File: config.mk
export PLATFORM = ihp-sg13g2
export DESIGN_NAME = hazard_ctrl
export DESIGN_NICKNAME = d
export VERILOG_FILES = /design/src/rtl/hazard_ctrl.sv
export SDC_FILE = /design/constraint.sdc
export NUM_CORES = 1
export LEC_CHECK = 0
export BUFFER_PORTS_ARGS = -buffer_cell sg13g2_buf_4
export CAP_MARGIN = 5
export CORE_ASPECT_RATIO = 1.4
export CORE_MARGIN = 20
export CORE_UTILIZATION = 29
export CTS_BUF_LIST = sg13g2_buf_8
export DETAILED_ROUTE_END_ITERATION = 6
export GPL_TIMING_DRIVEN = 0
export SYNTH_ARGS = -nofsm -noshare
export SYNTH_HDL_FRONTEND = slang
export SYNTH_SLANG_ARGS = --single-unit
File: constraint.sdc
create_clock -name clk -period 2.2 [get_ports clk]
set_input_delay 0.33 -clock clk [delete_from_list [all_inputs] [get_ports clk]]
set_output_delay 0.33 -clock clk [all_outputs]
set_load 0.01 [all_outputs]
File: src/rtl/hazard_ctrl.sv
// Pipeline hazard controller: Execute-stage forwarding, load-use stalls, branch flushes,
// and a data-memory wait FSM with timeout and a saturating stall-cycle counter.
module hazard_ctrl #(
  parameter int REG_AW      = 5,
  parameter int MEM_TIMEOUT = 15,
  parameter int CNT_W       = 16
) (
  input  logic              clk,
  input  logic              reset,
  input  logic [REG_AW-1:0] Rs1D,
  input  logic [REG_AW-1:0] Rs2D,
  input  logic [REG_AW-1:0] Rs1E,
  input  logic [REG_AW-1:0] Rs2E,
  input  logic [REG_AW-1:0] RdE,
  input  logic [1:0]        ResultSrcE,
  input  logic [REG_AW-1:0] RdM,
  input  logic              RegWriteM,
  input  logic [REG_AW-1:0] RdW,
  input  logic              RegWriteW,
  input  logic              PCSrcE,
  input  logic              mem_req_M,
  input  logic              mem_ready_M,
  output logic [1:0]        ForwardAE,
  output logic [1:0]        ForwardBE,
  output logic              StallF,
  output logic              StallD,
  output logic              StallE,
  output logic              StallM,
  output logic              FlushD,
  output logic              FlushE,
  output logic              FlushW,
  output logic              mem_err,
  output logic [CNT_W-1:0]  stall_cnt
);

  localparam int WAIT_W = (MEM_TIMEOUT < 2) ? 1 : $clog2(MEM_TIMEOUT + 1);
  localparam logic [WAIT_W-1:0] WAIT_LIMIT = WAIT_W'(MEM_TIMEOUT);
  localparam logic [WAIT_W-1:0] WAIT_ONE   = WAIT_W'(1);
  localparam logic [CNT_W-1:0]  CNT_ONE    = CNT_W'(1);
  localparam logic [CNT_W-1:0]  CNT_MAX    = {CNT_W{1'b1}};

  typedef enum logic [1:0] {
    ST_INIT     = 2'd0,
    ST_RUN      = 2'd1,
    ST_MEM_WAIT = 2'd2
  } state_t;

  state_t            state_q, state_d;
  logic [WAIT_W-1:0] wait_q, wait_d;
  logic              mem_err_q, mem_err_d;
  logic [CNT_W-1:0]  stall_cnt_q, stall_cnt_d;

  logic [1:0] fwd_a_s, fwd_b_s;
  logic       stall_f_s, stall_d_s, stall_e_s, stall_m_s;
  logic       flush_d_s, flush_e_s, flush_w_s;
  logic       lw_stall_s, decode_s, any_stall_s;

  // Memory stage result beats Writeback; R0 is never forwarded.
  function automatic logic [1:0] fwd_sel(input logic [REG_AW-1:0] rs,
                                         input logic [REG_AW-1:0] rd_m, input logic we_m,
                                         input logic [REG_AW-1:0] rd_w, input logic we_w);
    logic [1:0] sel;
    if (we_m && (rd_m != '0) && (rd_m == rs)) begin
      sel = 2'b10;
    end else if (we_w && (rd_w != '0) && (rd_w == rs)) begin
      sel = 2'b01;
    end else begin
      sel = 2'b00;
    end
    return sel;
  endfunction

  // Hazard outputs and next-state logic, combinational from inputs and current state.
  always_comb begin
    state_d     = state_q;
    wait_d      = wait_q;
    mem_err_d   = mem_err_q;
    fwd_a_s     = 2'b00;
    fwd_b_s     = 2'b00;
    stall_f_s   = 1'b0;
    stall_d_s   = 1'b0;
    stall_e_s   = 1'b0;
    stall_m_s   = 1'b0;
    flush_d_s   = 1'b0;
    flush_e_s   = 1'b0;
    flush_w_s   = 1'b0;
    decode_s    = 1'b0;
    lw_stall_s  = (ResultSrcE == 2'b01) && (RdE != '0) && ((RdE == Rs1D) || (RdE == Rs2D));

    case (state_q)
      ST_INIT: begin
        flush_d_s = 1'b1;
        flush_e_s = 1'b1;
        wait_d    = '0;
        state_d   = ST_RUN;
      end
      ST_RUN: begin
        fwd_a_s = fwd_sel(Rs1E, RdM, RegWriteM, RdW, RegWriteW);
        fwd_b_s = fwd_sel(Rs2E, RdM, RegWriteM, RdW, RegWriteW);
        if (mem_req_M && !mem_ready_M) begin
          {stall_f_s, stall_d_s, stall_e_s, stall_m_s} = 4'b1111;
          flush_w_s = 1'b1;
          wait_d    = WAIT_ONE;
          state_d   = ST_MEM_WAIT;
        end else begin
          decode_s = 1'b1;
        end
      end
      ST_MEM_WAIT: begin
        fwd_a_s = fwd_sel(Rs1E, RdM, RegWriteM, RdW, RegWriteW);
        fwd_b_s = fwd_sel(Rs2E, RdM, RegWriteM, RdW, RegWriteW);
        if (mem_ready_M) begin
          decode_s = 1'b1;
          wait_d   = '0;
          state_d  = ST_RUN;
        end else if (wait_q >= WAIT_LIMIT) begin
          // Timed out: unfreeze with undefined load data and flag it.
          decode_s  = 1'b1;
          mem_err_d = 1'b1;
          wait_d    = '0;
          state_d   = ST_RUN;
        end else begin
          {stall_f_s, stall_d_s, stall_e_s, stall_m_s} = 4'b1111;
          flush_w_s = 1'b1;
          wait_d    = wait_q + WAIT_ONE;
        end
      end
      default: begin
        wait_d  = '0;
        state_d = ST_INIT;
      end
    endcase

    // A taken branch overrides the load-use stall so the target gets fetched.
    if (decode_s) begin
      if (lw_stall_s) begin
        stall_f_s = 1'b1;
        stall_d_s = 1'b1;
        flush_e_s = 1'b1;
      end else begin
        flush_e_s = flush_e_s;
      end
      if (PCSrcE) begin
        stall_f_s = 1'b0;
        stall_d_s = 1'b0;
        flush_d_s = 1'b1;
        flush_e_s = 1'b1;
      end else begin
        flush_d_s = flush_d_s;
      end
    end else begin
      flush_d_s = flush_d_s;
    end

    any_stall_s = stall_f_s | stall_d_s | stall_e_s | stall_m_s;
    if (any_stall_s && (stall_cnt_q != CNT_MAX)) begin
      stall_cnt_d = stall_cnt_q + CNT_ONE;
    end else begin
      stall_cnt_d = stall_cnt_q;
    end
  end

  // State, wait counter, sticky error and stall counter.
  always_ff @(posedge clk or negedge reset) begin
    if (!reset) begin
      state_q     <= ST_INIT;
      wait_q      <= '0;
      mem_err_q   <= 1'b0;
      stall_cnt_q <= '0;
    end else begin
      state_q     <= state_d;
      wait_q      <= wait_d;
      mem_err_q   <= mem_err_d;
      stall_cnt_q <= stall_cnt_d;
    end
  end

  assign ForwardAE = fwd_a_s;
  assign ForwardBE = fwd_b_s;
  assign StallF    = stall_f_s;
  assign StallD    = stall_d_s;
  assign StallE    = stall_e_s;
  assign StallM    = stall_m_s;
  assign FlushD    = flush_d_s;
  assign FlushE    = flush_e_s;
  assign FlushW    = flush_w_s;
  assign mem_err   = mem_err_q;
  assign stall_cnt = stall_cnt_q;

endmodule

File: ihp-sg13g2_excerpts/config.mk
# From ihp-sg13g2/config.mk (excerpt)
# The design's config.mk overrides what is set with ?=.
export DONT_USE_CELLS += \
sg13g2_lgcp_1 \
sg13g2_sighold \
sg13g2_slgcp_1 \
sg13g2_dfrbp_2
export IO_PLACER_V ?= Metal2
export IO_PLACER_H ?= Metal3
export CORE_MARGIN ?= 17.5
export PLACE_DENSITY ?= 0.65
export MIN_ROUTING_LAYER    ?= Metal2
export MAX_ROUTING_LAYER    ?= Metal5
File: ihp-sg13g2_excerpts/tech.lef
# From ihp-sg13g2/lef/sg13g2_tech.lef (excerpt)
LAYER Metal1
  TYPE ROUTING ;
  DIRECTION HORIZONTAL ;
  PITCH 0.42 ;
  WIDTH 0.16 ;
END Metal1
LAYER Metal2
  TYPE ROUTING ;
  DIRECTION VERTICAL ;
  PITCH 0.48 ;
  WIDTH 0.20 ;
END Metal2
LAYER Metal3
  TYPE ROUTING ;
  DIRECTION HORIZONTAL ;
  PITCH 0.42 ;
  WIDTH 0.20 ;
END Metal3
LAYER Metal4
  TYPE ROUTING ;
  DIRECTION VERTICAL ;
  PITCH 0.48 ;
  WIDTH 0.20 ;
END Metal4
LAYER Metal5
  TYPE ROUTING ;
  DIRECTION HORIZONTAL ;
  PITCH 0.42 ;
  WIDTH 0.20 ;
END Metal5
# From ihp-sg13g2/lef/sg13g2_stdcell.lef (excerpt)
SITE CoreSite
  CLASS CORE ;
  SIZE 0.48 BY 3.78 ;
END CoreSite
File: ihp-sg13g2_excerpts/setRC.tcl
# From ihp-sg13g2/setRC.tcl (excerpt)
# Resistance in kohm and capacitance in pF, per um of wire. Final timing uses extracted values instead.
set_layer_rc -layer Metal2 -resistance 2.53519E-03 -capacitance 1.69121E-04
set_layer_rc -layer Metal3 -resistance 1.54329E-03 -capacitance 1.82832E-04
set_layer_rc -layer Metal4 -resistance 6.31424E-04 -capacitance 1.66454E-04
set_layer_rc -layer Metal5 -resistance 6.84051E-04 -capacitance 8.57431E-05
set_wire_rc -signal -resistance 2.07259E-03 -capacitance 1.73072E-04
set_wire_rc -clock -resistance 2.48603E-03 -capacitance 1.44812E-04
File: ihp-sg13g2_excerpts/cells.lib
/* Parts of the Liberty data used for synthesis and timing (excerpt, values as in the source).
   Cells: for some kinds of gate, the type with the most instances after synthesis of the first run.
   Some cells of the worst setup path after synthesis of the first run are included. Delay tables
   are given for some arcs of that path, cut to the rows and columns near its slews and loads. The
   other tables are samples, cut to their first index points. Other cells, attributes and tables are
   omitted. */
/* ihp-sg13g2/lib/sg13g2_stdcell_typ_1p20V_25C.lib */
library (sg13g2_stdcell_typ_1p20V_25C) {
  delay_model : table_lookup;
  capacitive_load_unit (1,pf);
  leakage_power_unit : "1pW";
  time_unit : "1ns";
  voltage_unit : "1V";
  nom_temperature : 25;
  nom_voltage : 1.2;
  operating_conditions (sg13g2_stdcell_typ_1p20V_25C) {
    process : 1;
    temperature : 25;
    voltage : 1.2;
  }
  power_lut_template (POWER_7x7ds1) {
    variable_1 : input_transition_time;
    variable_2 : total_output_net_capacitance;
  }
  lu_table_template (TIMING_DELAY_7x7ds1) {
    variable_1 : input_net_transition;
    variable_2 : total_output_net_capacitance;
  }
  power_lut_template (passive_POWER_7x1ds1) {
    variable_1 : input_transition_time;
  }
  cell (sg13g2_a221oi_1) {
    area : 14.5152;
    cell_leakage_power : 157.856;
    pin (Y) {
      direction : "output";
      function : "!((A1*A2)+(B1*B2)+C1)";
    }
    pin (A1) {
      direction : "input";
      capacitance : 0.00296655;
    }
    pin (A2) {
      direction : "input";
      capacitance : 0.00300247;
    }
    pin (B1) {
      direction : "input";
      capacitance : 0.00292453;
    }
    pin (B2) {
      direction : "input";
      capacitance : 0.00302059;
    }
    pin (C1) {
      direction : "input";
      capacitance : 0.0028559;
    }
  }
  cell (sg13g2_buf_4) {
    area : 14.5152;
    pin (X) {
      direction : "output";
      function : "A";
      timing () {
        related_pin : "A";
        timing_sense : positive_unate;
        timing_type : combinational;
        cell_rise (TIMING_DELAY_7x7ds1) {
          index_1 ("0.0186, 0.0966");
          index_2 ("0.001, 0.0936");
          values ( \
            "0.0708627, 0.146472", \
            "0.112562, 0.189354" \
          );
        }
      }
    }
    pin (A) {
      direction : "input";
      capacitance : 0.00370215;
    }
  }
  cell (sg13g2_dfrbpq_1) {
    area : 48.9888;
    cell_leakage_power : 510.516;
    pin (Q) {
      direction : "output";
      function : "IQ";
    }
    pin (CLK) {
      direction : "input";
      capacitance : 0.00276968;
      internal_power () {
        rise_power (passive_POWER_7x1ds1) {
          index_1 ("0.0186, 0.0966, 0.174");
          values ( \
            "0.0110468, 0.0106605, 0.0106869" \
          );
        }
      }
    }
    pin (D) {
      direction : "input";
      capacitance : 0.00141962;
    }
    pin (RESET_B) {
      direction : "input";
      capacitance : 0.00508666;
    }
    ff (IQ,IQN) {
      clear : "RESET_B'";
      clocked_on : "CLK";
      next_state : "D";
    }
  }
  cell (sg13g2_nand2_1) {
    area : 7.2576;
    pin (Y) {
      direction : "output";
      function : "!(A*B)";
      timing () {
        related_pin : "B";
        timing_sense : negative_unate;
        timing_type : combinational;
        cell_fall (TIMING_DELAY_7x7ds1) {
          index_1 ("0.0186, 0.0966, 0.174");
          index_2 ("0.001, 0.0234");
          values ( \
            "0.0350609, 0.128175", \
            "0.0596944, 0.16506", \
            "0.0739712, 0.196359" \
          );
        }
      }
    }
    pin (A) {
      direction : "input";
      capacitance : 0.00288593;
    }
    pin (B) {
      direction : "input";
      capacitance : 0.00297812;
    }
  }
  cell (sg13g2_nor2b_2) {
    area : 12.7008;
    pin (Y) {
      direction : "output";
      function : "!(A+!B_N)";
      timing () {
        related_pin : "B_N";
        timing_sense : positive_unate;
        timing_type : combinational;
        cell_rise (TIMING_DELAY_7x7ds1) {
          index_1 ("0.0186, 0.0966, 0.174");
          index_2 ("0.001, 0.0468");
          values ( \
            "0.0785573, 0.213982", \
            "0.116584, 0.252127", \
            "0.14183, 0.278166" \
          );
        }
      }
    }
    pin (A) {
      direction : "input";
      capacitance : 0.00567165;
    }
    pin (B_N) {
      direction : "input";
      capacitance : 0.00268047;
    }
  }
  cell (sg13g2_o21ai_1) {
    area : 9.072;
    pin (Y) {
      direction : "output";
      function : "!((A1+A2)*B1)";
      timing () {
        related_pin : "A1";
        timing_sense : negative_unate;
        timing_type : combinational;
        cell_rise (TIMING_DELAY_7x7ds1) {
          index_1 ("0.0186, 0.0966, 0.174");
          index_2 ("0.001, 0.0234, 0.039");
          values ( \
            "0.0668415, 0.223627, 0.330984", \
            "0.0953483, 0.256032, 0.363672", \
            "0.113884, 0.283765, 0.391799" \
          );
        }
      }
    }
    pin (A1) {
      direction : "input";
      capacitance : 0.00337155;
    }
    pin (A2) {
      direction : "input";
      capacitance : 0.0033406;
    }
    pin (B1) {
      direction : "input";
      capacitance : 0.00320963;
    }
  }
  cell (sg13g2_or3_1) {
    area : 12.7008;
    pin (X) {
      direction : "output";
      function : "(A+B+C)";
      timing () {
        related_pin : "C";
        timing_sense : positive_unate;
        timing_type : combinational;
        cell_rise (TIMING_DELAY_7x7ds1) {
          index_1 ("0.0186, 0.0966");
          index_2 ("0.001, 0.0234, 0.039");
          values ( \
            "0.0563994, 0.122522, 0.165827", \
            "0.0926472, 0.159668, 0.203109" \
          );
        }
      }
    }
    pin (A) {
      direction : "input";
      capacitance : 0.00259423;
    }
    pin (B) {
      direction : "input";
      capacitance : 0.00252763;
    }
    pin (C) {
      direction : "input";
      capacitance : 0.00240308;
    }
  }
  cell (sg13g2_xor2_1) {
    area : 14.5152;
    cell_leakage_power : 184.817;
    pin (X) {
      direction : "output";
      function : "(A^B)";
      internal_power () {
        related_pin : "B";
        rise_power (POWER_7x7ds1) {
          index_1 ("0.0186, 0.0966");
          index_2 ("0.001, 0.0234");
          values ( \
            "0.00742155, 0.00698425", \
            "0.00669373, 0.00663575" \
          );
        }
      }
    }
    pin (A) {
      direction : "input";
      capacitance : 0.00574527;
    }
    pin (B) {
      direction : "input";
      capacitance : 0.00513561;
    }
  }
}
== Use of the excerpt's cells after synthesis of the first run ==
{| class="wikitable"
|+ Cells by type
! cell !! number !! area (um^2)
|-
| xor2_1 || 38 || 551.6
|-
| dfrbpq_1 || 23 || 1126.7
|-
| a221oi_1 || 13 || 188.7
|-
| o21ai_1 || 9 || 81.6
|-
| nand2_1 || 8 || 58.1
|-
| buf_4 || 2 || 29.0
|-
| nor2b_2 || 1 || 12.7
|-
| or3_1 || 1 || 12.7
|-
| other types (24) || 88 || 1014.1
|-
| all cells || 183 || 3075.3
|}

== Cell delays on the worst setup path before layout of the first run ==
Ideal clock, no wire load.

* Kind: input -> output
* Arrival at the input port: 0.3300 ns

{| class="wikitable"
|+ Arc by arc
! cell !! pins !! transitions !! input slew (ns) !! load (pF) !! cell delay (ns) !! arrival at the output (ns)
|-
| nor2b_2 || B_N to Y || rise to rise || 0.0000 || 0.0163 || 0.1148 || 0.4448
|-
| o21ai_1 || A2 to Y || rise to fall || 0.0849 || 0.0060 || 0.0826 || 0.5274
|-
| o21ai_1 || A1 to Y || fall to rise || 0.0575 || 0.0055 || 0.1129 || 0.6403
|-
| or3_1 || C to X || rise to rise || 0.0930 || 0.0039 || 0.0995 || 0.7398
|-
| buf_4 || A to X || rise to rise || 0.0294 || 0.0301 || 0.1005 || 0.8403
|-
| buf_8 || A to X || rise to rise || 0.0471 || 0.0306 || 0.0814 || 0.9217
|-
| nand2_1 || B to Y || rise to fall || 0.0299 || 0.0122 || 0.0862 || 1.0079
|-
| buf_1 || A to X || fall to fall || 0.0836 || 0.0100 || 0.1027 || 1.1106
|}

* Arrival: 1.1106 ns
* Required time: 1.8700 ns
* Slack: 0.7594 ns

==> impl_metrics.xml, run 1 <==
<?xml version="1.0" encoding="UTF-8"?>
<metrics>
  <group name="critical_path">
    <metric name="cp_common_cell" unit="">sg13g2_buf_1</metric>
    <metric name="crit_start" unit="">state_q[1]</metric>
    <metric name="crit_path_end_kind" unit="">output pin</metric>
    <metric name="worstPathArrival" unit="ns">1.57</metric>
    <metric name="cpLargestDelayFamily" unit="">buffers and inverters</metric>
    <metric name="critPathMaxStageDelay" unit="ns">0.19</metric>
    <metric name="setup.worst_path.class" unit="">reg2out</metric>
    <metric name="slowest_stage" unit="">sg13g2_dfrbpq_1</metric>
    <metric name="reg2reg_from" unit="">state_q[1]</metric>
    <metric name="critical_path.startpoint_type" unit="">flop</metric>
    <metric name="worst-path-max-fanout" unit="">8</metric>
    <metric name="crit_path_buf_inv_count" unit="">8</metric>
    <metric name="cp_data_required_time" unit="ns">1.87</metric>
    <metric name="rrSetupSlack" unit="ns">0.54</metric>
    <metric name="critical_path.cell_chain" unit="">buf_1 &gt; nand2b_1 &gt; nor2_1 &gt; a22oi_1 &gt; buf_8 &gt; buf_1 &gt; buf_4 &gt; buf_1 &gt; inv_1 &gt; buf_1 &gt; buf_4</metric>
  </group>
  <group name="final_layout">
    <metric name="final_layout_size_suffix_gt1_frac" unit="">0.3259</metric>
    <metric name="syn_to_final_growth" unit="%">39.88</metric>
    <metric name="commonest_non_fill_non_tap_cells_in_the_layout" unit="">sg13g2_buf_4, sg13g2_xor2_1, sg13g2_dfrbpq_1</metric>
    <metric name="final_common_cell" unit="">sg13g2_buf_4</metric>
    <metric name="nNetsFinal" unit="">315</metric>
    <metric name="antenna-diode-count" unit="">0</metric>
  </group>
  <group name="power">
    <metric name="worst_ir_drop_vdd" unit="mV">3.660</metric>
    <metric name="power.static_leakage" unit="nW">395.7</metric>
    <metric name="post-layout-total-power" unit="mW">1.220</metric>
    <metric name="powerDensity" unit="mW/mm2">283.7</metric>
  </group>
  <group name="placement">
    <metric name="buffer_ports.inserted" unit="">71</metric>
    <metric name="post-dp-hpwl" unit="um">6252</metric>
    <metric name="finalWeightedCongestion" unit="">0.5342</metric>
  </group>
  <group name="global_route">
    <metric name="globalRouteTotalUtil" unit="">0.04635</metric>
    <metric name="grt_pass1_wl" unit="um">10450</metric>
    <metric name="initial_antenna_violation_count" unit="">0</metric>
    <metric name="via_count_of_the_first_global_routing_pass" unit="">1563</metric>
    <metric name="grt_max_degree" unit="">9</metric>
    <metric name="grt-ovfl-total" unit="">0</metric>
  </group>
  <group name="timing">
    <metric name="timing_max_transition_violations_final" unit="">0</metric>
    <metric name="clock.fmax" unit="MHz">526.1</metric>
    <metric name="setup_violations" unit="">0</metric>
    <metric name="worst-slew-pin-transition" unit="ns">0.2632</metric>
    <metric name="setup-tns-final" unit="ns">0</metric>
    <metric name="grt_setup_unrepaired" unit="">no</metric>
    <metric name="slew-limit-headroom" unit="">0.8950</metric>
    <metric name="drv_fanout" unit="">0</metric>
    <metric name="finalCriticalPeriod" unit="ns">1.901</metric>
    <metric name="skew" unit="ns">0.002565</metric>
    <metric name="finalCritPeriodShare" unit="">0.8640</metric>
    <metric name="final-hold-violation-count" unit="">0</metric>
  </group>
  <group name="yosys">
    <metric name="post_synth_mux_area_share" unit="">0.005900</metric>
    <metric name="synth_xor_xnor_area_share" unit="">0.2218</metric>
    <metric name="syn_nets" unit="">227</metric>
    <metric name="postSynthAreaPerCell" unit="um2">16.81</metric>
    <metric name="synth.ff_latch_count" unit="">23</metric>
    <metric name="yosysTopAreaCellShare" unit="">0.3664</metric>
    <metric name="yosys_most_used_dff" unit="">sg13g2_dfrbpq_1</metric>
    <metric name="ys_types" unit="">32</metric>
    <metric name="synth_compound_gate_area_share" unit="">0.1250</metric>
    <metric name="ys_warn_count" unit="">1</metric>
    <metric name="seq_area_frac_synth" unit="">0.3664</metric>
    <metric name="post_synthesis_instance_total" unit="">183</metric>
    <metric name="netlist.top_cell.by_area" unit="">sg13g2_dfrbpq_1</metric>
    <metric name="ys_top_cells_by_area" unit="">sg13g2_dfrbpq_1, sg13g2_xor2_1, sg13g2_a221oi_1</metric>
    <metric name="synth.cell_area" unit="mm2">0.003075</metric>
    <metric name="synth_comb_area_leader" unit="">XOR/XNOR gates</metric>
    <metric name="synth-simple-area-share" unit="">0.1935</metric>
  </group>
  <group name="clocking">
    <metric name="cts_buffer_depth" unit="">2</metric>
    <metric name="worst_setup_hold_path_clk_slew" unit="ns">0.03</metric>
    <metric name="insertion_delay" unit="ns">0.14</metric>
    <metric name="clock-root-buffer" unit="">sg13g2_buf_8</metric>
    <metric name="cts.repair.resized" unit="">0</metric>
    <metric name="cts-hold-fix-buffers" unit="">0</metric>
    <metric name="cts_made_buffers" unit="">5</metric>
    <metric name="tritoncts" unit="">done</metric>
    <metric name="cts.sink_count" unit="">23</metric>
    <metric name="cts-htree-levels" unit="">2</metric>
    <metric name="post_cts.repair.setup_buffers" unit="">0</metric>
  </group>
  <group name="floorplan">
    <metric name="die_width" unit="um">127.0</metric>
    <metric name="overall_die_area" unit="mm2">0.02056</metric>
    <metric name="initial_utilization" unit="">0.3038</metric>
    <metric name="die_h" unit="um">161.8</metric>
    <metric name="num_rows" unit="">31</metric>
    <metric name="floorplan.io_pins" unit="">72</metric>
    <metric name="taps" unit="">0</metric>
    <metric name="core_area" unit="mm2">0.01012</metric>
  </group>
  <group name="routing">
    <metric name="overall_via_count_from_detail_route" unit="">1503</metric>
    <metric name="wirelength" unit="um">7153</metric>
    <metric name="drt_first_pass_iters" unit="">4</metric>
    <metric name="routed_via_density" unit="">5.567</metric>
    <metric name="route.metal3.wl" unit="um">3470</metric>
    <metric name="metal4_wirelength" unit="um">70</metric>
    <metric name="drt_iter0_markers" unit="">88</metric>
    <metric name="ant_nets" unit="">0</metric>
    <metric name="wl_per_cell" unit="um">26.49</metric>
    <metric name="drc_errors" unit="">0</metric>
    <metric name="metal2_wire_length" unit="um">3611</metric>
  </group>
  <group name="run_status">
    <metric name="result_of_the_run" unit="">finished, final reports clean</metric>
  </group>
  <group name="job">
    <metric name="cap_viol_max_count" unit="">0</metric>
  </group>
  <group name="hold_path">
    <metric name="hold_path.class" unit="">reg2reg</metric>
    <metric name="hold_path_startpoint" unit="">mem_err</metric>
  </group>
</metrics>
synthesized netlist by cell type, drive strengths merged, types with 4 or more instances:
master  number
nor4         6
buf         12
a221oi      13
nor2         8
nand2        8
nand3        7
and4         4
inv          8
o21ai        9
xnor2        9
dfrbpq      23
nand2b       5
xor2        38
nand3b       5
a22oi        4
state kept, by name, indices dropped and copies added (netlist names):
signal     flops
wait_q         4
mem_err        1
stall_cnt     16
state_q        2
power breakdown:
part / internal [mW] / total, mW / switching, mW
registers: 0.639 / 0.685 / 0.0461
clock network: 0.169 / 0.269 / 0.100
logic: 0.162 / 0.266 / 0.104
logic make-up (layout without fill, tap and decap cells):
group	count (synthesis)	after routing
xor+xnor	47	47
mux	1	1
flops	23	23
compound gates	32	32
simple gates	60	60
buf+inv	20	107
path summary, 6_finish.rpt:
check | cells after the start | endpoint
hold reg to reg | 1 | mem_err
setup / recovery | 11 | StallM
setup reg to reg | 10 | stall_cnt[2]
min in group asynchronous | 2 | wait_q[2]
hold / removal | 1 | mem_err
max in group asynchronous | 3 | mem_err
worst register-to-register path: cells and delay by family (launching register included):
kind	cells	stage delay, ns
buffers and inverters	5	0.66
AO/OA/AOI/OAI	2	0.31
AND/OR/NAND/NOR	2	0.24
flip-flops	1	0.19
XOR/XNOR	1	0.14
area by class of cell:
class / instances / area [um2]
Fill cell: 638 / 5822
Multi-Input combinational cell: 140 / 1680
Sequential cell: 23 / 1127
Timing Repair Buffer: 81 / 1103
Buffer: 12 / 223.2
Clock buffer: 5 / 117.9
Inverter: 8 / 45.36
Clock inverter: 1 / 5.443
metal layers:
metal | track usage | up-vias | part of all wire
Metal1 | - | 848 | -
Metal2 | 0.1125 | 642 | 0.50
Metal3 | 0.07686 | 13 | 0.49
Metal4 | 0 | 0 | 0.0098
Metal5 | 0 | - | 0
through the flow:
stage / utilization / hold WS, ns / instances / setup WS (ns) / instance area, um2
2_1_floorplan: - / 0.2816 / 183 / 0.7595 / 3075
3_3_place_gp: 0.4056 / 0.2786 / 254 / 0.5574 / 4106
3_5_place_dp: 0.4127 / 0.2819 / 264 / 0.3812 / 4179
4_1_cts: 0.4249 / 0.2905 / 270 / 0.2869 / 4302
5_1_grt: 0.4249 / 0.3034 / 270 / 0.1672 / 4302
6_report: 0.4249 / 0.2874 / 270 / 0.2992 / 4302
Note: power is estimated with default switching activity, not from simulation.
==> inputs of run 2 (changes only) <==
--- a/config.mk
+++ b/config.mk
@@ -5,6 +5,7 @@
 export SDC_FILE = /design/constraint.sdc
 export NUM_CORES = 1
 export LEC_CHECK = 0
+export ABC_AREA = 1
 export BUFFER_PORTS_ARGS = -buffer_cell sg13g2_buf_4
 export CAP_MARGIN = 5
 export CORE_ASPECT_RATIO = 1.4
==> run 2 against run 1 <==
Net effect: core utilization decreased by 0.25 points; critical path depth unchanged; worst hold slack got worse by 0.0048 ns; largest cell class unchanged; maximum frequency decreased by 4.1%; sequential power increased by 3.5%; register-to-register slack got worse by 0.27 ns; clock power increased by 2%; synthesized area decreased by 2.5%; clock-buffer cell count unchanged; non-clock buffer count decreased by 5; sequential cell count unchanged.
==> impl_metrics.xml, run 2 <==
<?xml version="1.0" encoding="UTF-8"?>
<metrics>
  <group name="placement">
    <metric name="dp_cells" unit="">297</metric>
    <metric name="post-place-ws" unit="ns">0.09949</metric>
    <metric name="finalWeightedCongestion" unit="">0.6034</metric>
    <metric name="post-dp-hpwl" unit="um">6030</metric>
    <metric name="buffer_ports.inserted" unit="">71</metric>
  </group>
  <group name="routing">
    <metric name="wl_per_cell" unit="um">23.00</metric>
    <metric name="ant_nets" unit="">0</metric>
    <metric name="drt_iter0_markers" unit="">64</metric>
    <metric name="wirelength" unit="um">7014</metric>
    <metric name="drc_errors" unit="">0</metric>
    <metric name="drt_first_pass_iters" unit="">4</metric>
    <metric name="routed_via_density" unit="">5.302</metric>
    <metric name="overall_via_count_from_detail_route" unit="">1617</metric>
  </group>
  <group name="timing">
    <metric name="finalCriticalPeriod" unit="ns">1.983</metric>
    <metric name="finalCritPeriodShare" unit="">0.9013</metric>
    <metric name="slew-limit-headroom" unit="">0.9037</metric>
    <metric name="setup-tns-final" unit="ns">0</metric>
    <metric name="timing_max_transition_violations_final" unit="">0</metric>
    <metric name="timing.final.ws_setup" unit="ns">0.2171</metric>
    <metric name="setup_violations" unit="">0</metric>
    <metric name="skew" unit="ns">0.002895</metric>
    <metric name="clock.fmax" unit="MHz">504.3</metric>
    <metric name="grt_setup_unrepaired" unit="">no</metric>
    <metric name="worst-slew-pin-transition" unit="ns">0.2414</metric>
    <metric name="final-hold-violation-count" unit="">0</metric>
    <metric name="drv_fanout" unit="">0</metric>
  </group>
  <group name="critical_path">
    <metric name="critical_path.startpoint_type" unit="">flop</metric>
    <metric name="worstPathArrival" unit="ns">1.65</metric>
    <metric name="slowest_stage" unit="">sg13g2_dfrbpq_1</metric>
    <metric name="critical_path.cell_chain" unit="">inv_1 &gt; nor2_1 &gt; inv_1 &gt; nor2_1 &gt; inv_1 &gt; a21oi_1 &gt; nand2_2 &gt; buf_1 &gt; buf_1 &gt; buf_2 &gt; buf_4</metric>
    <metric name="rrSetupSlack" unit="ns">0.27</metric>
    <metric name="r2r_end" unit="">stall_cnt[6]</metric>
    <metric name="cp_data_required_time" unit="ns">1.87</metric>
    <metric name="setup.worst_path.class" unit="">reg2out</metric>
    <metric name="worst_setup_path_endpoint" unit="">StallD</metric>
    <metric name="cp_common_cell" unit="">sg13g2_inv_1</metric>
    <metric name="crit_start" unit="">state_q[0]</metric>
    <metric name="r2r_cells" unit="">13</metric>
    <metric name="worst-path-max-fanout" unit="">8</metric>
    <metric name="critPathMaxStageDelay" unit="ns">0.20</metric>
    <metric name="crit_path_end_kind" unit="">output pin</metric>
    <metric name="reg2reg_from" unit="">stall_cnt[0]</metric>
  </group>
  <group name="clocking">
    <metric name="cts_made_buffers" unit="">5</metric>
    <metric name="cts-htree-levels" unit="">2</metric>
    <metric name="clock-root-buffer" unit="">sg13g2_buf_8</metric>
    <metric name="insertion_delay" unit="ns">0.14</metric>
    <metric name="worst_setup_hold_path_clk_slew" unit="ns">0.03</metric>
    <metric name="cts_buffer_depth" unit="">2</metric>
    <metric name="tritoncts" unit="">done</metric>
    <metric name="cts.sink_count" unit="">23</metric>
    <metric name="cts-hold-fix-buffers" unit="">0</metric>
  </group>
  <group name="yosys">
    <metric name="netlist.top_cell.by_area" unit="">sg13g2_dfrbpq_1</metric>
    <metric name="ys_types" unit="">23</metric>
    <metric name="synth.cell_area" unit="mm2">0.002999</metric>
    <metric name="post_synthesis_instance_total" unit="">218</metric>
    <metric name="seq_area_frac_synth" unit="">0.3757</metric>
    <metric name="ys_top_cells_by_area" unit="">sg13g2_dfrbpq_1, sg13g2_xnor2_1, sg13g2_xor2_1</metric>
    <metric name="syn_nets" unit="">262</metric>
    <metric name="yosys_most_used_dff" unit="">sg13g2_dfrbpq_1</metric>
    <metric name="synth.ff_latch_count" unit="">23</metric>
    <metric name="ys_warn_count" unit="">1</metric>
    <metric name="synth_common_cells" unit="">sg13g2_nand2_1, sg13g2_inv_1, sg13g2_dfrbpq_1</metric>
    <metric name="postSynthAreaPerCell" unit="um2">13.76</metric>
    <metric name="yosysTopAreaCellShare" unit="">0.3757</metric>
    <metric name="yosys.cell_count.top_type" unit="">sg13g2_nand2_1</metric>
  </group>
  <group name="hold_path">
    <metric name="hold_path.class" unit="">reg2reg</metric>
  </group>
  <group name="global_route">
    <metric name="grt-ovfl-total" unit="">0</metric>
    <metric name="via_count_of_the_first_global_routing_pass" unit="">1594</metric>
    <metric name="grt_max_degree" unit="">9</metric>
    <metric name="initial_antenna_violation_count" unit="">0</metric>
    <metric name="grt_pass1_wl" unit="um">10750</metric>
    <metric name="globalRouteTotalUtil" unit="">0.04876</metric>
  </group>
  <group name="power">
    <metric name="power.static_leakage" unit="nW">386.4</metric>
    <metric name="worst_ir_drop_vdd" unit="mV">1.930</metric>
    <metric name="post-layout-total-power" unit="mW">1.586</metric>
    <metric name="powerDensity" unit="mW/mm2">375.0</metric>
  </group>
  <group name="floorplan">
    <metric name="floorplan.io_pins" unit="">72</metric>
    <metric name="overall_die_area" unit="mm2">0.02019</metric>
    <metric name="die_h" unit="um">160.3</metric>
    <metric name="die_width" unit="um">126.0</metric>
    <metric name="core_area" unit="mm2">0.01001</metric>
    <metric name="num_rows" unit="">31</metric>
    <metric name="taps" unit="">0</metric>
    <metric name="initial_utilization" unit="">0.2996</metric>
  </group>
  <group name="final_layout">
    <metric name="final_layout_size_suffix_gt1_frac" unit="">0.2885</metric>
    <metric name="largest_register_ffs" unit="">16</metric>
    <metric name="final_cells" unit="">305</metric>
    <metric name="finish.utilization" unit="">0.4224</metric>
    <metric name="antenna-diode-count" unit="">0</metric>
    <metric name="nNetsFinal" unit="">350</metric>
    <metric name="commonest_non_fill_non_tap_cells_in_the_layout" unit="">sg13g2_buf_4, sg13g2_nand2_1, sg13g2_inv_1</metric>
    <metric name="syn_to_final_growth" unit="%">41.02</metric>
    <metric name="final_common_cell" unit="">sg13g2_buf_4</metric>
  </group>
  <group name="job">
    <metric name="cap_viol_max_count" unit="">0</metric>
  </group>
  <group name="run_status">
    <metric name="result_of_the_run" unit="">finished, final reports clean</metric>
  </group>
</metrics>
[run 2: cell count changes after synthesis, moves of 8 or more]
cell             before  now
sg13g2_inv_1          7   25
sg13g2_xnor2_1        9   19
sg13g2_xor2_1        38   18
sg13g2_nor2_1         8   16
sg13g2_nand2_1        8   35
sg13g2_nand3_1        7   20
sg13g2_a221oi_1      13    0
[run 2: what timing repair did]
action	in CTS	in global routing
setup buffers	0	2
hold endpoints to repair	0	0
setup endpoints to repair	0	9
resized for setup	0	2
[run 2: worst min-delay path by stage]
stage | start | end | slack (ns) | cells after the start
floorplan | wait_q[3] | wait_q[3] | 0.26 | 2
global placement | wait_q[1] | wait_q[1] | 0.27 | 2
detailed placement | wait_q[1] | wait_q[1] | 0.28 | 2
CTS | wait_q[1] | wait_q[1] | 0.28 | 2
global route | wait_q[1] | wait_q[1] | 0.29 | 2
finish | wait_q[1] | wait_q[1] | 0.28 | 2
[run 2: report_power, final]
part	switching (mW)	internal [mW]	total [mW]
clock	0.105	0.169	0.274
sequential	0.0445	0.665	0.709
combinational	0.296	0.307	0.603
total	0.445	1.14	1.59
[run 2: stage by stage]
step	cell area [um2]	hold slack [ns]
5_1_grt	4229	0.2895
6_report	4229	0.2826
4_1_cts	4211	0.2841
3_5_place_dp	4088	0.2774
3_3_place_gp	4030	0.2714
2_1_floorplan	2999	0.2614
[run 2: worst max-delay path: cells and delay by family (launching register included)]
kind	cells	cell delay, ns
AOI/OAI and AO/OA	1	0.18
and+or+nand+nor	3	0.38
buffers and inverters	7	0.77
DFF	1	0.20
[run 2: kinds of logic (layout without fill, tap and decap cells)]
kind of cell / Yosys count / count (layout) / synth area share
buffers and inverters: 32 / 119 / 0.07260
and+or+nand+nor: 104 / 104 / 0.3031
DFF: 23 / 23 / 0.3757
AOI/OAI and AO/OA: 22 / 22 / 0.06956
xor gates and xnor gates: 37 / 37 / 0.1791
[run 2: cell type report]
| class | count | area (um2) |
|---|---|---|
| plain buffers | 7 | 81.65 |
| clock buffers | 5 | 117.9 |
| clock inverters | 1 | 5.443 |
| fillers | 648 | 5782 |
| inverters | 25 | 136.1 |
| multi-input cells | 163 | 1655 |
| flip-flops and latches | 23 | 1127 |
| repair buffers | 81 | 1107 |
[run 2: per-layer routing]
metal | routed length (um) | global-route usage | vias to the layer above
Metal2 | 3297 | 0.1138 | 688
Metal3 | 3477 | 0.08428 | 37
Metal1 | - | - | 892
Metal4 | 239 | 0 | 0
Metal5 | 0 | 0 | -
==> inputs of run 3 (changes only) <==
--- a/config.mk
+++ b/config.mk
@@ -11,7 +11,7 @@
 export CORE_ASPECT_RATIO = 1.4
 export CORE_MARGIN = 20
 export CORE_UTILIZATION = 29
-export CTS_BUF_LIST = sg13g2_buf_8
+export CTS_BUF_LIST = sg13g2_buf_16
 export DETAILED_ROUTE_END_ITERATION = 6
 export GPL_TIMING_DRIVEN = 0
 export SYNTH_ARGS = -nofsm -noshare
==> constraint.sdc (replaced) <==
create_clock -name clk -period 2.18 [get_ports clk]
set_input_delay 0.327 -clock clk [delete_from_list [all_inputs] [get_ports clk]]
set_output_delay 0.327 -clock clk [all_outputs]
set_load 0.01 [all_outputs]
==> run 3 against run 2 <==
Net effect: sequential power up 1%; routed wire length is 3.8% higher; core utilization is 1.9 points higher; cell count is 3.6% higher; first-iteration DRC count is 16% higher; via count is 2.4% higher; non-clock buffer count rose by 11.
==> impl_metrics.xml, run 3 (synthesis results as in run 2) <==
<?xml version="1.0" encoding="UTF-8"?>
<metrics>
  <group name="placement">
    <metric name="dp_cells" unit="">297</metric>
    <metric name="post-dp-hpwl" unit="um">6030</metric>
    <metric name="buffer_ports.inserted" unit="">71</metric>
    <metric name="post-place-ws" unit="ns">0.07949</metric>
    <metric name="finalWeightedCongestion" unit="">0.6034</metric>
    <metric name="detailed_place.area" unit="mm2">0.004088</metric>
  </group>
  <group name="final_layout">
    <metric name="final_cells" unit="">316</metric>
    <metric name="commonest_non_fill_non_tap_cells_in_the_layout" unit="">sg13g2_buf_4, sg13g2_nand2_1, sg13g2_inv_1</metric>
    <metric name="final_common_cell" unit="">sg13g2_buf_4</metric>
    <metric name="largest_register_ffs" unit="">16</metric>
    <metric name="finalInstanceArea" unit="mm2">0.004416</metric>
    <metric name="nNetsFinal" unit="">361</metric>
    <metric name="syn_to_final_growth" unit="%">47.25</metric>
    <metric name="antenna-diode-count" unit="">0</metric>
    <metric name="final_layout_size_suffix_gt1_frac" unit="">0.2753</metric>
  </group>
  <group name="routing">
    <metric name="overall_via_count_from_detail_route" unit="">1656</metric>
    <metric name="drt_iter0_markers" unit="">74</metric>
    <metric name="drt_first_pass_iters" unit="">4</metric>
    <metric name="drc_errors" unit="">0</metric>
    <metric name="metal2_wire_length" unit="um">3638</metric>
    <metric name="wirelength" unit="um">7282</metric>
    <metric name="wl_per_cell" unit="um">23.04</metric>
    <metric name="metal4_wirelength" unit="um">160</metric>
    <metric name="routed_via_density" unit="">5.241</metric>
    <metric name="route.metal3.wl" unit="um">3484</metric>
    <metric name="ant_nets" unit="">0</metric>
  </group>
  <group name="floorplan">
    <metric name="die_h" unit="um">160.3</metric>
    <metric name="initial_utilization" unit="">0.2996</metric>
    <metric name="core_area" unit="mm2">0.01001</metric>
    <metric name="floorplan.io_pins" unit="">72</metric>
    <metric name="die_width" unit="um">126.0</metric>
    <metric name="taps" unit="">0</metric>
    <metric name="overall_die_area" unit="mm2">0.02019</metric>
    <metric name="num_rows" unit="">31</metric>
  </group>
  <group name="critical_path">
    <metric name="crit_start" unit="">stall_cnt[0]</metric>
    <metric name="r2r_cells" unit="">17</metric>
    <metric name="critical_path.startpoint_type" unit="">flop</metric>
    <metric name="worst-path-max-fanout" unit="">5</metric>
    <metric name="rrSetupSlack" unit="ns">0.13</metric>
    <metric name="worstPathArrival" unit="ns">2.06</metric>
    <metric name="reg2reg_from" unit="">stall_cnt[0]</metric>
    <metric name="r2r_end" unit="">stall_cnt[11]</metric>
    <metric name="crit_path_end_kind" unit="">flop</metric>
    <metric name="setup.worst_path.class" unit="">reg2reg</metric>
    <metric name="cp_data_required_time" unit="ns">2.20</metric>
  </group>
  <group name="timing">
    <metric name="finalCriticalPeriod" unit="ns">2.047</metric>
    <metric name="fin_hold_ws" unit="ns">0.2808</metric>
    <metric name="skew" unit="ns">0.002438</metric>
    <metric name="final-hold-violation-count" unit="">0</metric>
    <metric name="timing_max_transition_violations_final" unit="">0</metric>
    <metric name="slew-limit-headroom" unit="">0.9037</metric>
    <metric name="timing.final.ws_setup" unit="ns">0.1335</metric>
    <metric name="clock.fmax" unit="MHz">488.6</metric>
    <metric name="drv_fanout" unit="">0</metric>
    <metric name="finalCritPeriodShare" unit="">0.9388</metric>
    <metric name="setup_violations" unit="">0</metric>
    <metric name="worst-slew-pin-transition" unit="ns">0.2414</metric>
  </group>
  <group name="clocking">
    <metric name="worst_setup_hold_path_clk_slew" unit="ns">0.02</metric>
    <metric name="clock-root-buffer" unit="">sg13g2_buf_16</metric>
    <metric name="tritoncts" unit="">done</metric>
    <metric name="cts-htree-levels" unit="">2</metric>
    <metric name="insertion_delay" unit="ns">0.14</metric>
    <metric name="cts.sink_count" unit="">23</metric>
    <metric name="cts_buffer_depth" unit="">2</metric>
    <metric name="cts-hold-fix-buffers" unit="">0</metric>
    <metric name="cts_made_buffers" unit="">5</metric>
  </group>
  <group name="hold_path">
    <metric name="whs_endpoint" unit="">wait_q[1]</metric>
    <metric name="hold_path_startpoint" unit="">wait_q[1]</metric>
    <metric name="hold_path.class" unit="">reg2reg</metric>
    <metric name="cell_depth_of_the_worst_min_delay_path" unit="">2</metric>
  </group>
  <group name="job">
    <metric name="cap_viol_max_count" unit="">0</metric>
  </group>
  <group name="run_status">
    <metric name="result_of_the_run" unit="">finished, final reports clean</metric>
  </group>
  <group name="global_route">
    <metric name="via_count_of_the_first_global_routing_pass" unit="">1607</metric>
    <metric name="globalRouteTotalUtil" unit="">0.04916</metric>
    <metric name="grt-ovfl-total" unit="">0</metric>
    <metric name="grt_pass1_wl" unit="um">10840</metric>
    <metric name="grt_max_degree" unit="">9</metric>
    <metric name="initial_antenna_violation_count" unit="">0</metric>
  </group>
  <group name="power">
    <metric name="worst_ir_drop_vdd" unit="mV">1.717</metric>
    <metric name="powerDensity" unit="mW/mm2">405.4</metric>
    <metric name="power.static_leakage" unit="nW">379.5</metric>
  </group>
</metrics>
[run 3: per-layer routing]
layer | part of all wire | vias to the layer above | global-route usage
Metal3 | 0.48 | 30 | 0.08198
Metal1 | - | 920 | -
Metal5 | 0 | - | 0
Metal4 | 0.022 | 0 | 0
Metal2 | 0.50 | 706 | 0.1187
[run 3: metrics by stage]
step / TNS (ns) / power (mW) / utilization
after detailed placement: 0 / 1.336 / 0.4083
final: 0 / 1.790 / 0.4411
after global routing: -0.1685 / 1.881 / 0.4411
after floorplan: 0 / 1.031 / -
after global placement: 0 / 1.310 / 0.4025
after CTS: 0 / 1.805 / 0.4315
[run 3: power by group]
group	switching (mW)	total, mW	internal, mW
combinational	0.300	0.608	0.307
clock	0.131	0.466	0.335
sequential	0.0443	0.716	0.672
total	0.476	1.79	1.31
[run 3: critical path, cell delays in order, from the launching register on]
cell             delay, ns
sg13g2_dfrbpq_1       0.23
sg13g2_nand2_2        0.10
sg13g2_nor3_2         0.16
sg13g2_nand4_1        0.20
sg13g2_nor3_2         0.18
sg13g2_nand3_1        0.20
sg13g2_buf_1          0.11
sg13g2_buf_1          0.07
sg13g2_buf_1          0.06
sg13g2_buf_1          0.07
sg13g2_buf_1          0.07
sg13g2_buf_1          0.07
sg13g2_buf_1          0.06
sg13g2_buf_1          0.07
sg13g2_buf_1          0.07
sg13g2_xnor2_1        0.07
sg13g2_nand3_1        0.09
sg13g2_nand2_1        0.05
[run 3: layout make-up]
cell class,count,area (um2)
Buffer,7,81.65
Clock buffer,5,226.8
Timing Repair Buffer,92,1185
Multi-Input combinational cell,163,1655
Clock inverter,1,5.443
Inverter,25,136.1
Sequential cell,23,1127
Fill cell,633,5596
[run 3: worst max path at each step]
stage                               end  slack [ns]
after floorplan            stall_cnt[9]        0.51
after global placement           StallF        0.29
after detailed placement   stall_cnt[6]        0.08
after CTS                  stall_cnt[6]        0.07
after global routing      stall_cnt[11]       -0.06
final                     stall_cnt[11]        0.13
[run 3: what timing repair did]
action | CTS | global route
setup buffers | 0 | 13
resized for setup | 0 | 1
endpoints found under the setup margin | 0 | 9
